--- src/rtl/kim_id_ex_reg_p_pkg.sv ---
// Shared types and constants for the ID/EX pipeline register.
// Holds the ALU opcode encodings, the funct width and the packed control bundle.
package kim_id_ex_reg_p_pkg;

  localparam logic [1:0] ALU_OP_ADD   = 2'b00;
  localparam logic [1:0] ALU_OP_SUB   = 2'b01;
  localparam logic [1:0] ALU_OP_RTYPE = 2'b10;
  localparam int         FUNCT_WIDTH  = 6;

  typedef struct packed {
    logic [1:0] alu_op;
    logic       alu_src;
    logic       reg_dst;
    logic       branch;
    logic       mem_read;
    logic       mem_write;
    logic       reg_write;
    logic       mem_to_reg;
  } ctrl_t;

  // A bubble keeps the harmless fields but kills every side effect and forces an add.
  function automatic ctrl_t bubble_ctrl(input ctrl_t c);
    ctrl_t b;
    b           = c;
    b.alu_op    = ALU_OP_ADD;
    b.branch    = 1'b0;
    b.mem_read  = 1'b0;
    b.mem_write = 1'b0;
    b.reg_write = 1'b0;
    return b;
  endfunction

endpackage

--- src/rtl/kim_load_use_detect_p.sv ---
// Combinational load-use hazard detector: a valid load in EX whose destination
// (rt, non-zero) is a source of the valid instruction sitting in ID.
module kim_load_use_detect_p #(
  parameter int REG_ADDR_WIDTH = 5
) (
  input  logic                      ex_valid,
  input  logic                      ex_mem_read,
  input  logic [REG_ADDR_WIDTH-1:0] ex_rt_addr,
  input  logic                      id_valid,
  input  logic [REG_ADDR_WIDTH-1:0] id_rs_addr,
  input  logic [REG_ADDR_WIDTH-1:0] id_rt_addr,
  output logic                      hazard
);

  logic w_addr_match;

  assign w_addr_match = (ex_rt_addr == id_rs_addr) || (ex_rt_addr == id_rt_addr);
  assign hazard = ex_valid && ex_mem_read && (ex_rt_addr != '0) && id_valid && w_addr_match;

endmodule

--- src/rtl/kim_id_ex_reg_p.sv ---
// ID/EX pipeline register with load-use detection, stall hold, flush and bubble insertion.
// Optional bubble/hold performance counters are enabled by defining KIM_IDEX_PERF_EN.
module kim_id_ex_reg_p
  import kim_id_ex_reg_p_pkg::*;
#(
  parameter int DATA_WIDTH     = 32,
  parameter int REG_ADDR_WIDTH = 5
) (
  input  logic                      clk,
  input  logic                      rst,
  input  logic                      stall_in,
  input  logic                      flush_in,
  input  logic                      id_valid_in,
  input  logic [1:0]                id_alu_op_in,
  input  logic                      id_alu_src_in,
  input  logic                      id_reg_dst_in,
  input  logic                      id_branch_in,
  input  logic                      id_mem_read_in,
  input  logic                      id_mem_write_in,
  input  logic                      id_reg_write_in,
  input  logic                      id_mem_to_reg_in,
  input  logic [DATA_WIDTH-1:0]     id_rs_data_in,
  input  logic [DATA_WIDTH-1:0]     id_rt_data_in,
  input  logic [DATA_WIDTH-1:0]     id_imm_in,
  input  logic [DATA_WIDTH-1:0]     id_pc_plus4_in,
  input  logic [REG_ADDR_WIDTH-1:0] id_rs_addr_in,
  input  logic [REG_ADDR_WIDTH-1:0] id_rt_addr_in,
  input  logic [REG_ADDR_WIDTH-1:0] id_rd_addr_in,
  output logic                      ex_valid_out,
  output logic [1:0]                ex_alu_op_out,
  output logic                      ex_alu_src_out,
  output logic                      ex_reg_dst_out,
  output logic                      ex_branch_out,
  output logic                      ex_mem_read_out,
  output logic                      ex_mem_write_out,
  output logic                      ex_reg_write_out,
  output logic                      ex_mem_to_reg_out,
  output logic [DATA_WIDTH-1:0]     ex_rs_data_out,
  output logic [DATA_WIDTH-1:0]     ex_rt_data_out,
  output logic [DATA_WIDTH-1:0]     ex_imm_out,
  output logic [DATA_WIDTH-1:0]     ex_pc_plus4_out,
  output logic [REG_ADDR_WIDTH-1:0] ex_rs_addr_out,
  output logic [REG_ADDR_WIDTH-1:0] ex_rt_addr_out,
  output logic [REG_ADDR_WIDTH-1:0] ex_rd_addr_out,
  output logic [FUNCT_WIDTH-1:0]    ex_funct_out,
  output logic                      load_use_stall_out
`ifdef KIM_IDEX_PERF_EN
  ,
  output logic [31:0]               bubble_cnt_out,
  output logic [31:0]               hold_cnt_out
`endif
);

  ctrl_t                     r_ctrl;
  logic                      r_valid;
  logic [DATA_WIDTH-1:0]     r_rs_data;
  logic [DATA_WIDTH-1:0]     r_rt_data;
  logic [DATA_WIDTH-1:0]     r_imm;
  logic [DATA_WIDTH-1:0]     r_pc_plus4;
  logic [REG_ADDR_WIDTH-1:0] r_rs_addr;
  logic [REG_ADDR_WIDTH-1:0] r_rt_addr;
  logic [REG_ADDR_WIDTH-1:0] r_rd_addr;

  ctrl_t w_id_ctrl;
  logic  w_hazard;
  logic  w_load;
  logic  w_bubble;

  assign w_id_ctrl = '{alu_op:     id_alu_op_in,
                       alu_src:    id_alu_src_in,
                       reg_dst:    id_reg_dst_in,
                       branch:     id_branch_in,
                       mem_read:   id_mem_read_in,
                       mem_write:  id_mem_write_in,
                       reg_write:  id_reg_write_in,
                       mem_to_reg: id_mem_to_reg_in};

  kim_load_use_detect_p #(
    .REG_ADDR_WIDTH(REG_ADDR_WIDTH)
  ) u_load_use (
    .ex_valid   (r_valid),
    .ex_mem_read(r_ctrl.mem_read),
    .ex_rt_addr (r_rt_addr),
    .id_valid   (id_valid_in),
    .id_rs_addr (id_rs_addr_in),
    .id_rt_addr (id_rt_addr_in),
    .hazard     (w_hazard)
  );

  // Flush overrides stall; a hazard only becomes a bubble when the stage is free to load.
  assign w_load             = flush_in | ~stall_in;
  assign w_bubble           = flush_in | (~stall_in & w_hazard);
  assign load_use_stall_out = w_hazard & ~flush_in;

  always_ff @(posedge clk) begin
    if (rst) begin
      r_ctrl     <= '0;
      r_valid    <= 1'b0;
      r_rs_data  <= '0;
      r_rt_data  <= '0;
      r_imm      <= '0;
      r_pc_plus4 <= '0;
      r_rs_addr  <= '0;
      r_rt_addr  <= '0;
      r_rd_addr  <= '0;
    end else if (w_load) begin
      r_ctrl     <= w_bubble ? bubble_ctrl(w_id_ctrl) : w_id_ctrl;
      r_valid    <= w_bubble ? 1'b0 : id_valid_in;
      r_rs_data  <= id_rs_data_in;
      r_rt_data  <= id_rt_data_in;
      r_imm      <= id_imm_in;
      r_pc_plus4 <= id_pc_plus4_in;
      r_rs_addr  <= id_rs_addr_in;
      r_rt_addr  <= id_rt_addr_in;
      r_rd_addr  <= id_rd_addr_in;
    end
  end

  assign ex_valid_out      = r_valid;
  assign ex_alu_op_out     = r_ctrl.alu_op;
  assign ex_alu_src_out    = r_ctrl.alu_src;
  assign ex_reg_dst_out    = r_ctrl.reg_dst;
  assign ex_branch_out     = r_ctrl.branch;
  assign ex_mem_read_out   = r_ctrl.mem_read;
  assign ex_mem_write_out  = r_ctrl.mem_write;
  assign ex_reg_write_out  = r_ctrl.reg_write;
  assign ex_mem_to_reg_out = r_ctrl.mem_to_reg;
  assign ex_rs_data_out    = r_rs_data;
  assign ex_rt_data_out    = r_rt_data;
  assign ex_imm_out        = r_imm;
  assign ex_pc_plus4_out   = r_pc_plus4;
  assign ex_rs_addr_out    = r_rs_addr;
  assign ex_rt_addr_out    = r_rt_addr;
  assign ex_rd_addr_out    = r_rd_addr;
  assign ex_funct_out      = r_imm[FUNCT_WIDTH-1:0];

`ifdef KIM_IDEX_PERF_EN
  logic [31:0] r_bubble_cnt;
  logic [31:0] r_hold_cnt;

  // Saturating event counters; they stop at all-ones rather than wrap.
  always_ff @(posedge clk) begin
    if (rst) begin
      r_bubble_cnt <= '0;
      r_hold_cnt   <= '0;
    end else begin
      if (w_bubble && (r_bubble_cnt != 32'hFFFF_FFFF)) begin
        r_bubble_cnt <= r_bubble_cnt + 32'd1;
      end
      if (stall_in && (r_hold_cnt != 32'hFFFF_FFFF)) begin
        r_hold_cnt <= r_hold_cnt + 32'd1;
      end
    end
  end

  assign bubble_cnt_out = r_bubble_cnt;
  assign hold_cnt_out   = r_hold_cnt;
`endif

endmodule

--- config.mk ---
export PLATFORM = ihp-sg13g2
export DESIGN_NAME = kim_id_ex_reg_p
export DESIGN_NICKNAME = d
export VERILOG_FILES = /design/src/rtl/kim_id_ex_reg_p_pkg.sv /design/src/rtl/kim_load_use_detect_p.sv /design/src/rtl/kim_id_ex_reg_p.sv
export SDC_FILE = /design/constraint.sdc
export NUM_CORES = 1
export LEC_CHECK = 0
export BUFFER_PORTS_ARGS = -buffer_cell sg13g2_buf_4
export CAP_MARGIN = 30
export CORE_AREA = 18 18 128 239
export DETAILED_ROUTE_END_ITERATION = 8
export DIE_AREA = 0 0 146 257
export PLACE_DENSITY = 0.86
export SYNTH_ARGS = -nofsm -noshare
export SYNTH_HDL_FRONTEND = slang
export SYNTH_SLANG_ARGS = --single-unit
--- constraint.sdc ---
create_clock -name clk -period 2.24 [get_ports clk]
set_clock_uncertainty 0.2 [all_clocks]
set_input_delay 0.224 -clock clk [delete_from_list [all_inputs] [get_ports clk]]
set_output_delay 0.224 -clock clk [all_outputs]
set_load 0.02 [all_outputs]
== After elaboration in Yosys (flattened, before gate mapping) ==
Cells that the tools add are included.
Cells by class
  muxes and demuxes: 2
  equal/unequal tests: 2
  bitwise operators: 6
  reductions and logical operators: 6
Operator list (count)
  $eq A5 B5 Y1: 2
  $mux W9: 1
  $reduce_bool A5 Y1: 1
  $logic_and A1 B1 Y1: 4
  $and A1 B1 Y1: 2
  $not A1 Y1: 2
  $or A1 B1 Y1: 2
  $logic_or A1 B1 Y1: 1
  $mux W1: 1
Storage, ports and cells
  register bits after elaboration: 153
  output and inout bits: 160
  input port bits: 157
  word-level logic and storage cells: 32

== Depth between registers and ports, before layout ==
Gate-level depths: netlist (run 1).
  depth in word-level cells: 7
  gate-level depth with buffers: 6
  gate-level depth less buffers: 4

== By module ==
Synthesis (run 1) repeated with hierarchy kept, for this count alone.
Unflattened totals
  cell total of the unflattened synthesis: 686
  area total of the unflattened synthesis: 12100.0 sq um
Modules (own cells, without submodules)
  kim_id_ex_reg_p: area an instance 11864.1 sq um, sequential area each 7495.3 sq um, cells each 668, times used 1
  kim_load_use_detect_p: area an instance 235.9 sq um, sequential area each 0.0 sq um, cells each 18, times used 1

== Least setup slack after synthesis (run 1) ==
Ideal clock, no wire load.
  path type: flip-flop to output port
  start: reg r_rt_addr[4], in the netlist ex_rt_addr_out[4]
  end: out load_use_stall_out
  buffers on the path: 1
  arrival time: 0.901 ns
  data required time: 1.816 ns
  stages on the path, launching flop included: 6
  path slack: 0.915 ns
  path through: dfrbpq_1 xor2_1 nor3_1 a22oi_1 buf_2 nor3_1
Between the ends
  word-level cells in the longest chain between the ends: 5
  elaborated cells on any way between the ends: 8
  classes of those cells: eq/ne (2); bitwise (1); reduce/logical (5)
Ends and longest elaborated chain
  from (decl): line kim_id_ex_reg_p.sv:61  | logic [REG_ADDR_WIDTH-1:0] r_rt_addr;
  from (signal assigned): line kim_id_ex_reg_p.sv:114  | r_rt_addr <= id_rt_addr_in;
  $reduce_bool A5 Y1: line kim_load_use_detect_p.sv:18  | assign hazard = ex_valid && ex_mem_read && (ex_rt_addr != '0) && id_valid && w_addr_match;
  $logic_and A1 B1 Y1 (2 in series): line kim_load_use_detect_p.sv:18
  $logic_and A1 B1 Y1 (*): line kim_load_use_detect_p.sv:18
  $and A1 B1 Y1 (*): line kim_id_ex_reg_p.sv:93  | assign load_use_stall_out = w_hazard & ~flush_in;
  to (decl): line kim_id_ex_reg_p.sv:46  | output logic load_use_stall_out
Every way passes the cells marked *; elsewhere a longest branch is shown, timed or not.

== Worst setup path after layout (run 1) ==
  start: in id_rs_addr_in[3]
  end: out load_use_stall_out
Between the ends
  word-level cells in the longest chain between the ends: 4
Ends and longest elaborated chain
  from (decl): line kim_id_ex_reg_p.sv:26  | input logic [REG_ADDR_WIDTH-1:0] id_rs_addr_in,
  $eq A5 B5 Y1: line kim_load_use_detect_p.sv:17  | assign w_addr_match = (ex_rt_addr == id_rs_addr) || (ex_rt_addr == id_rt_addr);
  $logic_or A1 B1 Y1: line kim_load_use_detect_p.sv:17
  $logic_and A1 B1 Y1: line kim_load_use_detect_p.sv:18
  $and A1 B1 Y1: line kim_id_ex_reg_p.sv:93
Every way passes these cells.

==> impl_metrics.tcl, run 1 <==
set metrics [dict create \
    type_of_the_tightest_min_delay_check "reg2reg" \
    cts_made_buffers 49 \
    number_of_antenna_diodes 0 \
    finalInstanceArea_sq_mm 0.0219 \
    final_hold_viol_count 0 \
    post-cts-setup-buffer-count 0 \
    ys_seq_elements 153 \
    global_route_wire_length_before_repair_mm 70.2 \
    total_negative_setup_slacks_ns 0 \
    final_cells 1406 \
    synth_cell_type_count 22 \
    setup_repair_after_global_routing_missed_its_margin "false" \
    slew_headroom_pct 83.4 \
    port_buffers 316 \
    fmax_mhz 489 \
    syn2layout_area_growth_pct 77.1 \
    die_area_sq_mm 0.0375 \
    power_density_mw_per_mm2 368 \
    dpl.hpwl_mm 26.8 \
    htree_levels 5 \
    numClockSinks 153 \
    critical_path_buf_inv_count 3 \
    drtIter0Drc 831 \
    critical-path-slowest-cell "sg13g2_dlygate4sd3_1" \
    post_synth.cell_area_avg_sq_um 17.4 \
    timing.max_cap.violations 0 \
    run_status "finished with violations" \
    grt_pass1_vias 8225 \
    cts-root-buf "sg13g2_buf_8" \
    timing_worst_slew_pin_value_ns 0.415 \
    critical_path_peak_fanout 8 \
    critical_path_endpoint_category "output pin" \
    placeableCoreArea_sq_mm 0.0240 \
    drc_errors 0 \
    route.detailed.vias_per_inst 5.96 \
    layout_common_cells "316 x sg13g2_buf_4, 292 x sg13g2_nand2_1, 155 x sg13g2_dlygate4sd3_1" \
    holdBufCountCts 155 \
    grt_max_degree 17 \
    combined_area_of_all_synthesized_cells_sq_mm 0.0124 \
    pre_cts_slack_ns 0.666 \
    clk_transition_reported_paths_ns 0.03 \
    worst-endpoint-required_ns 1.82 \
    ys_seq_area_share_pct 60.5 \
    report.final.slew_viol_count 0 \
    cts_resized 0 \
    drt_pass1_iterations 5 \
    critical_path.top_delay_family "buffers and inverters" \
    vias 8382 \
    power.static_leakage_uw 0.407 \
    layout.nets 1558 \
    antenna_found_initial 0 \
    setup_violations 0 \
    setup_slack_ns 0.196 \
    failed_checks "fanout limit" \
    yosysWarnings 1 \
    route.antenna.remaining_nets 0 \
    n_fill_cell 556 \
    tap-cell-count 0 \
    die_w_microns 146 \
    initial_core_util_pct 51.6 \
    critPathArrivalTime_ns 1.62 \
    overflow 0 \
    peakVddDrop_v 0.00733 \
    post_route_cells_drive_above_1_share_pct 26.7 \
    insertion_delay_ns 0.37 \
    fin_worst_hold_slack_ns 0.0954 \
    dpl_cells 1195 \
    max-clock-path-buffers 3 \
    critical-path-max-stage-delay_ns 0.39 \
    num_rows 58 \
    layout_commonest_cell "sg13g2_buf_4" \
    wire_per_inst_microns 34.3 \
    drv_fanout 1 \
    post-route-min-period_ns 2.04 \
    path_class "in2out" \
    place.gp.congestion 0.625 \
    tritoncts_clock_tree "done" \
    critical_path.startpoint_type "input pin" \
    post-route-period-util_pct 91.3 \
    die_h_microns 257 \
    dpl-instance-area_sq_mm 0.0179 \
    global_route.usage.total_pct 17.5 \
    post_synth_inst_count 710 \
    io_pins 317 \
    routed_wl_mm 48.3 \
    worstPathCellList "dlygate4sd3_1 -> buf_4 -> xor2_1 -> nor3_1 -> a22oi_1 -> nor3_1 -> buf_4" \
]
report_power, final:
group / internal, uW / switching, uW / total (uW)
clock network: 2130 / 1010 / 3140
registers: 3880 / 78.5 / 3960
logic: 507 / 473 / 980
final timing paths:
check / from / to / slack (ns) / cells after the start
worst max-delay path: id_rs_addr_in[3] / load_use_stall_out / 0.20 / 7
worst min register to register: ex_pc_plus4_out[22] / ex_pc_plus4_out[22] / 0.1 / 2
worst min-delay path: ex_pc_plus4_out[22] / ex_pc_plus4_out[22] / 0.1 / 2
worst max register to register: ex_rt_addr_out[0] / ex_mem_write_out / 0.77 / 4
sequential cells by signal, indices dropped and copies added (netlist names), 2 cells and up:
name / cells
ex_imm_out: 32
ex_pc_plus4_out: 32
ex_rs_addr_out: 5
ex_rt_data_out: 32
ex_rd_addr_out: 5
ex_rt_addr_out: 5
ex_alu_op_out: 2
ex_rs_data_out: 32
worst register-to-register path, stage delays in order (launching register included):
cell and delay, ns:
sg13g2_dfrbpq_1 0.24, sg13g2_or4_1 0.25, sg13g2_o21ai_1 0.35, sg13g2_a21o_2 0.22, sg13g2_a21o_1 0.08
logic make-up after synthesis:
logic type	Yosys count	synth area share, %
AOI/OAI and AO/OA	162	12.4
xor gates and xnor gates	10	1.17
buffers and inverters	67	6.58
DFF	153	60.5
other	1	0.0586
and+or+nand+nor	317	19.3
synth_stat cells:
cell	n	area [sq um]
sg13g2_nor2_1	3	21.8
sg13g2_xor2_1	10	145
sg13g2_a22oi_1	1	10.8
sg13g2_buf_8	17	401
sg13g2_nor2b_2	1	12.7
sg13g2_a21o_1	7	88.9
sg13g2_buf_1	20	145
sg13g2_buf_2	19	172
sg13g2_or2_1	1	9.07
sg13g2_nand2_1	292	2120
sg13g2_a21oi_1	146	1320
sg13g2_dfrbpq_1	153	7500
sg13g2_nand2b_2	1	14.5
sg13g2_inv_1	7	38.1
sg13g2_tiehi	1	7.26
sg13g2_a21o_2	7	102
sg13g2_o21ai_1	1	9.07
sg13g2_buf_4	4	58.1
sg13g2_nor3_1	9	81.6
sg13g2_or4_1	1	14.5
sg13g2_nor3_2	1	16.3
sg13g2_and3_1	8	102
layer usage:
metal | part of all wire [%] | track usage [%] | vias up | wire (microns)
Metal1 | - | - | 3666 | -
Metal2 | 48 | 46.0 | 4075 | 23300
Metal3 | 42 | 24.7 | 632 | 20500
Metal4 | 9.1 | 2.33 | 9 | 4410
Metal5 | 0.10 | 0 | - | 50
final cells by class:
class	instances	area (sq um)	share of cell area [%]
inverter	7	38.1	0.174
sequential	153	7500	34.2
timing repair buffer	548	7680	35.0
clock inverter	7	38.1	0.174
multi-input combinational	489	4070	18.6
tie	153	1110	5.06
clock buffer	49	1500	6.86
stage by stage:
stage,total power (uW),utilization [%]
3_5_place_dp,4690,74.4
4_1_cts,7920,91.4
5_1_grt,8250,91.4
3_3_place_gp,4670,74.4
2_1_floorplan,4270,-
6_report,8080,91.4
Note: power is estimated with default switching activity, not from simulation.
==> run 2, diff against run 1 <==
--- a/config.mk
+++ b/config.mk
@@ -10,7 +10,7 @@
 export CORE_AREA = 18 18 128 239
 export DETAILED_ROUTE_END_ITERATION = 8
 export DIE_AREA = 0 0 146 257
-export PLACE_DENSITY = 0.86
+export PLACE_DENSITY = 0.88
 export SYNTH_ARGS = -nofsm -noshare
 export SYNTH_HDL_FRONTEND = slang
 export SYNTH_SLANG_ARGS = --single-unit
==> run 2 against run 1 <==
  * First-iteration DRC count is 28% lower
  * Combinational power is 2% lower
  * Power is 0.25% lower
  * Design area hardly changed
  * Sequential cell count stayed put
  * Register-to-register slack better by 0.02 ns
  * Setup slack better by 0.096 ns
  * Critical path depth stayed put
  * Critical endpoint unchanged
  * Wire length is 4.1% lower
  * Critical path type unchanged
  * Largest cell class unchanged
  * The flow still finishes with violations (fanout limit)
  * Sequential power hardly changed
  * Worst hold slack worse by 0.039 ns
==> impl_metrics.tcl, run 2 (synthesis results as in run 1) <==
set metrics [dict create \
    drtIter0Drc 598 \
    clk_transition_reported_paths_ns 0.03 \
    antenna_found_initial 0 \
    place.gp.congestion 0.613 \
    global_route.usage.total_pct 16.7 \
    routed_wl_metal4_mm 3.45 \
    failed_checks "fanout limit" \
    syn2layout_area_growth_pct 76.9 \
    timing.max_cap.violations 0 \
    timing.reg2reg.setup_slack_ns 0.79 \
    slew_headroom_pct 84.2 \
    critical_path.startpoint_type "input pin" \
    num_rows 58 \
    worstSetupStartpoint "id_rt_addr_in[3]" \
    r2r_end "ex_mem_write_out" \
    power.static_leakage_uw 0.408 \
    wl_metal3_mm 20.8 \
    overflow 0 \
    timing_worst_slew_pin_value_ns 0.397 \
    routed_wl_mm 46.3 \
    critPathArrivalTime_ns 1.52 \
    insertion_delay_ns 0.37 \
    initial_core_util_pct 51.6 \
    final_util_pct 91.4 \
    layout.nets 1555 \
    post-cts-setup-buffer-count 0 \
    htree_levels 5 \
    dpl.hpwl_mm 27.0 \
    path_class "in2out" \
    layout_common_cells "316 x sg13g2_buf_4, 292 x sg13g2_nand2_1, 155 x sg13g2_dlygate4sd3_1" \
    route.antenna.remaining_nets 0 \
    global_route_wire_length_before_repair_mm 67.9 \
    worst-endpoint-required_ns 1.82 \
    post_route_cells_drive_above_1_share_pct 27.1 \
    fmax_mhz 513 \
    drc_errors 0 \
    layout_commonest_cell "sg13g2_buf_4" \
    critical_path.endpoint "load_use_stall_out" \
    reg2regPathDepth 4 \
    io_pins 317 \
    grt_pass1_vias 8220 \
    grt_max_degree 17 \
    post-route-min-period_ns 1.95 \
    drv_fanout 1 \
    peakVddDrop_v 0.00677 \
    run_status "finished with violations" \
    report.final.slew_viol_count 0 \
    wire_per_inst_microns 33.0 \
    vias 8023 \
    numClockSinks 153 \
    wl_metal2_mm 22.0 \
    port_buffers 316 \
    max-clock-path-buffers 3 \
    final_hold_viol_count 0 \
    total_negative_setup_slacks_ns 0 \
    critical_path_endpoint_category "output pin" \
    placeableCoreArea_sq_mm 0.0240 \
    tritoncts_clock_tree "done" \
    number_of_antenna_diodes 0 \
    drt_pass1_iterations 5 \
    route.detailed.vias_per_inst 5.72 \
    post-route-period-util_pct 87.0 \
    die_area_sq_mm 0.0375 \
    setup_repair_after_global_routing_missed_its_margin "false" \
    setup_violations 0 \
    cts-root-buf "sg13g2_buf_8" \
    critical_path_peak_fanout 8 \
    cts_made_buffers 49 \
    reg2reg_from "ex_rt_addr_out[1]" \
    type_of_the_tightest_min_delay_check "in2reg" \
    die_h_microns 257 \
    tap-cell-count 0 \
    die_w_microns 146 \
    power_density_mw_per_mm2 368 \
]
==> run 2: cell types whose count changed in the layout (fill, tap and decap cells not counted), sizes merged <==
cell,before,now
buf,442,439
==> run 2: layer usage <==
layer / GRT usage (%) / part of all wire [%] / up-vias
Metal5: 0 / 0.12 / -
Metal4: 1.56 / 7.5 / 10
Metal3: 25.1 / 45 / 478
Metal2: 42.5 / 48 / 3885
Metal1: - / - / 3650
==> run 2: timing repair <==
action	4_1_cts	5_1_grt
endpoints found under the hold margin	153	0
setup endpoints to repair	0	0
gates resized for setup	0	0
hold buffers	155	0
==> run 2: worst min-delay path by stage <==
stage,endpoint,cells past startpoint,start
3_5_place_dp,ex_rt_data_out[11],2,ex_rt_data_out[11]
4_1_cts,ex_rt_addr_out[4],4,stall_in
3_3_place_gp,ex_rs_data_out[17],2,ex_rs_data_out[17]
6_report,ex_rt_addr_out[4],4,stall_in
5_1_grt,ex_rt_addr_out[4],4,stall_in
2_1_floorplan,ex_rs_data_out[16],2,ex_rs_data_out[16]
==> run 2: area by class of cell <==
cell class / count / area (sq um)
fillers: 555 / 2070
clock inverters: 7 / 38.1
clock buffers: 49 / 1500
flip-flops and latches: 153 / 7500
tie cells: 153 / 1110
repair buffers: 545 / 7660
multi-input cells: 489 / 4070
inverters: 7 / 38.1
==> run 2: worst max-delay path: stages <==
cell and delay (ns):
sg13g2_dlygate4sd3_1 0.39, sg13g2_buf_4 0.10, sg13g2_xor2_1 0.10, sg13g2_nor3_1 0.11, sg13g2_a22oi_1 0.26, sg13g2_nor3_1 0.19, sg13g2_buf_4 0.15
==> run 2: through the flow <==
step | setup slack [ns] | hold WS [ns] | instance area (sq um) | power [uW] | instances
3_3_place_gp | 0.753 | 0.0826 | 17800 | 4670 | 1192
4_1_cts | 0.370 | 0.0224 | 21900 | 7920 | 1403
6_report | 0.292 | 0.0566 | 21900 | 8060 | 1403
5_1_grt | 0.221 | 0.0436 | 21900 | 8230 | 1403
2_1_floorplan | 0.915 | 0.129 | 13500 | 4270 | 862
3_5_place_dp | 0.669 | 0.0885 | 17800 | 4690 | 1192
==> run 2: power by group <==
group          total [uW]  internal (uW)  switching (uW)
Combinational         965            507             458
Clock                3140           2130            1010
Sequential           3950           3880            77.1
==> run 3, diff against run 2 <==
--- a/config.mk
+++ b/config.mk
@@ -7,9 +7,9 @@
 export LEC_CHECK = 0
 export BUFFER_PORTS_ARGS = -buffer_cell sg13g2_buf_4
 export CAP_MARGIN = 30
-export CORE_AREA = 18 18 128 239
+export CORE_AREA = 24 24 134 245
 export DETAILED_ROUTE_END_ITERATION = 8
-export DIE_AREA = 0 0 146 257
+export DIE_AREA = 0 0 158 269
 export PLACE_DENSITY = 0.88
 export SYNTH_ARGS = -nofsm -noshare
 export SYNTH_HDL_FRONTEND = slang
==> run 3 against run 2 <==
  * The run still ends with fanout limit unresolved
  * Via count grew 11%
  * Combinational power grew 7%
  * Setup slack gained 0.078 ns
  * Non-clock buffer count grew 21
  * Power grew 2.0%
  * Largest cell class unchanged
==> impl_metrics.tcl, run 3 (synthesis results as in run 1) <==
set metrics [dict create \
    switching_share_pct 20.5 \
    global_route_wire_length_before_repair_mm 77.9 \
    slew_headroom_pct 82.9 \
    route.antenna.remaining_nets 0 \
    setup_repair_after_global_routing_missed_its_margin "false" \
    route.detailed.vias_per_inst 6.26 \
    number_of_antenna_diodes 0 \
    wl_metal2_mm 25.7 \
    power.static_leakage_uw 0.387 \
    cts-root-buf "sg13g2_buf_8" \
    total_negative_setup_slacks_ns 0 \
    die_area_sq_mm 0.0425 \
    clkPwrFrac_pct 39.3 \
    run_status "finished with violations" \
    timing.critical_path.depth 4 \
    report.final.slew_viol_count 0 \
    critical_path_peak_fanout 8 \
    post-cts-setup-buffer-count 0 \
    drtIter0Drc 999 \
    failed_checks "fanout limit" \
    final_hold_viol_count 0 \
    numClockSinks 153 \
    critical_path_endpoint_category "output pin" \
    initial_core_util_pct 52.3 \
    routed_wl_mm 56.0 \
    tap-cell-count 0 \
    reg2regPathDepth 4 \
    layout.nets 1576 \
    r2r_end "ex_alu_op_out[1]" \
    clk_transition_reported_paths_ns 0.03 \
    routed_wl_metal4_mm 7.99 \
    timing_worst_slew_pin_value_ns 0.428 \
    critical_path_buf_inv_count 1 \
    timing.reg2reg.setup_slack_ns 0.74 \
    post-route-period-util_pct 83.5 \
    max-clock-path-buffers 3 \
    die_h_microns 269 \
    peakVddDrop_v 0.00841 \
    htree_levels 5 \
    port_buffers 316 \
    worstSetupStartpoint "ex_rt_addr_out[0]" \
    syn2layout_area_growth_pct 79.5 \
    io_pins 317 \
    place.gp.congestion 0.605 \
    layout_commonest_cell "sg13g2_buf_4" \
    power.net_switching_uw 1680 \
    fmax_mhz 535 \
    insertion_delay_ns 0.36 \
    critical-path-max-stage-delay_ns 0.36 \
    grt_max_degree 17 \
    num_rows 57 \
    post_route_cells_drive_above_1_share_pct 26.7 \
    post-route-min-period_ns 1.87 \
    worstPathCellList "or4_1 -> o21ai_1 -> nor3_1 -> buf_4" \
    critical_path.endpoint "load_use_stall_out" \
    cts_made_buffers 49 \
    critical_path.startpoint_type "flip-flop" \
    antenna_found_initial 0 \
    timing.max_cap.violations 0 \
    sequential_cell_fraction_of_total_power_pct 48.2 \
    hold_start "rst" \
    overflow 0 \
    power.share.combinational_pct 12.5 \
    tritoncts_clock_tree "done" \
    critical_path.top_delay_family "simple AND/OR/NAND/NOR gates" \
    critical-path-slowest-cell "sg13g2_o21ai_1" \
    wire_per_inst_microns 39.3 \
    path_class "reg2out" \
    setup_violations 0 \
    critPathArrivalTime_ns 1.45 \
    drv_fanout 1 \
    final_util_pct 93.9 \
    layout_common_cells "316 x sg13g2_buf_4, 292 x sg13g2_nand2_1, 173 x sg13g2_dlygate4sd3_1" \
    dpl.hpwl_mm 29.2 \
    power_density_mw_per_mm2 370 \
    type_of_the_tightest_min_delay_check "in2reg" \
    grt_pass1_vias 8494 \
    vias 8908 \
    fin_worst_hold_slack_ns 0.0667 \
    drc_errors 0 \
    placeableCoreArea_sq_mm 0.0237 \
    reg2reg_from "ex_rt_addr_out[0]" \
    worst-endpoint-required_ns 1.82 \
    die_w_microns 158 \
    global_route.usage.total_pct 17.5 \
    drt_pass1_iterations 5 \
    wl_metal3_mm 22.0 \
    power.internal_uw 6530 \
]
## run 3: changes by cell type in the layout (fill, tap and decap cells not counted)
cell / before / now
sg13g2_dlygate4sd3_1: 155 / 173
sg13g2_buf_1: 69 / 72
## run 3: how the worst min path moves through the flow
stage,depth (start not counted),to
floorplan,2,ex_rs_data_out[16]
global placement,2,ex_reg_dst_out
detailed placement,2,ex_rs_data_out[8]
CTS,3,ex_rd_addr_out[3]
global route,3,ex_rd_addr_out[3]
finish,3,ex_rd_addr_out[3]
## run 3: area by class of cell
type | count | area, sq um
Tie cell | 153 | 1110
Clock inverter | 7 | 38.1
Sequential cell | 153 | 7500
Multi-Input combinational cell | 489 | 4070
Clock buffer | 49 | 1500
Fill cell | 456 | 1450
Timing Repair Buffer | 566 | 7980
Inverter | 7 | 38.1
## run 3: what timing repair did
| item | 4_1_cts | 5_1_grt |
|---|---|---|
| hold endpoints to repair | 153 | 0 |
| resized for setup | 0 | 0 |
| hold buffers | 173 | 0 |
## run 3: metal layers
layer,global-route usage [%],part of all wire [%],up-vias
Metal5,0,0.44,-
Metal4,4.40,14,28
Metal3,23.4,39,868
Metal2,44.8,46,4311
Metal1,-,-,3701
## run 3: through the flow
stage               total power, uW  std cells  setup slack (ns)  cell area [sq um]
finish                         8220       1424             0.369              22200
global route                   8370       1424             0.295              22200
CTS                            8010       1424             0.422              22200
detailed placement             4690       1195             0.650              17900
global placement               4670       1195             0.721              17900
floorplan                      4270        862             0.915              13500
## run 3: worst register-to-register path, stage delays in order, from the launching register on
cell             delay, ns
sg13g2_dfrbpq_1       0.23
sg13g2_or4_1          0.26
sg13g2_o21ai_1        0.36
sg13g2_a21o_2         0.23
sg13g2_a21o_1         0.10
## run 3: power by group through the flow
stage	clock [uW]	sequential [uW]	combinational (uW)
3_3_place_gp	0	3960	711
2_1_floorplan	0	4040	233
5_1_grt	3330	3970	1080
6_report	3230	3960	1030
3_5_place_dp	0	3970	725
4_1_cts	3120	3950	942
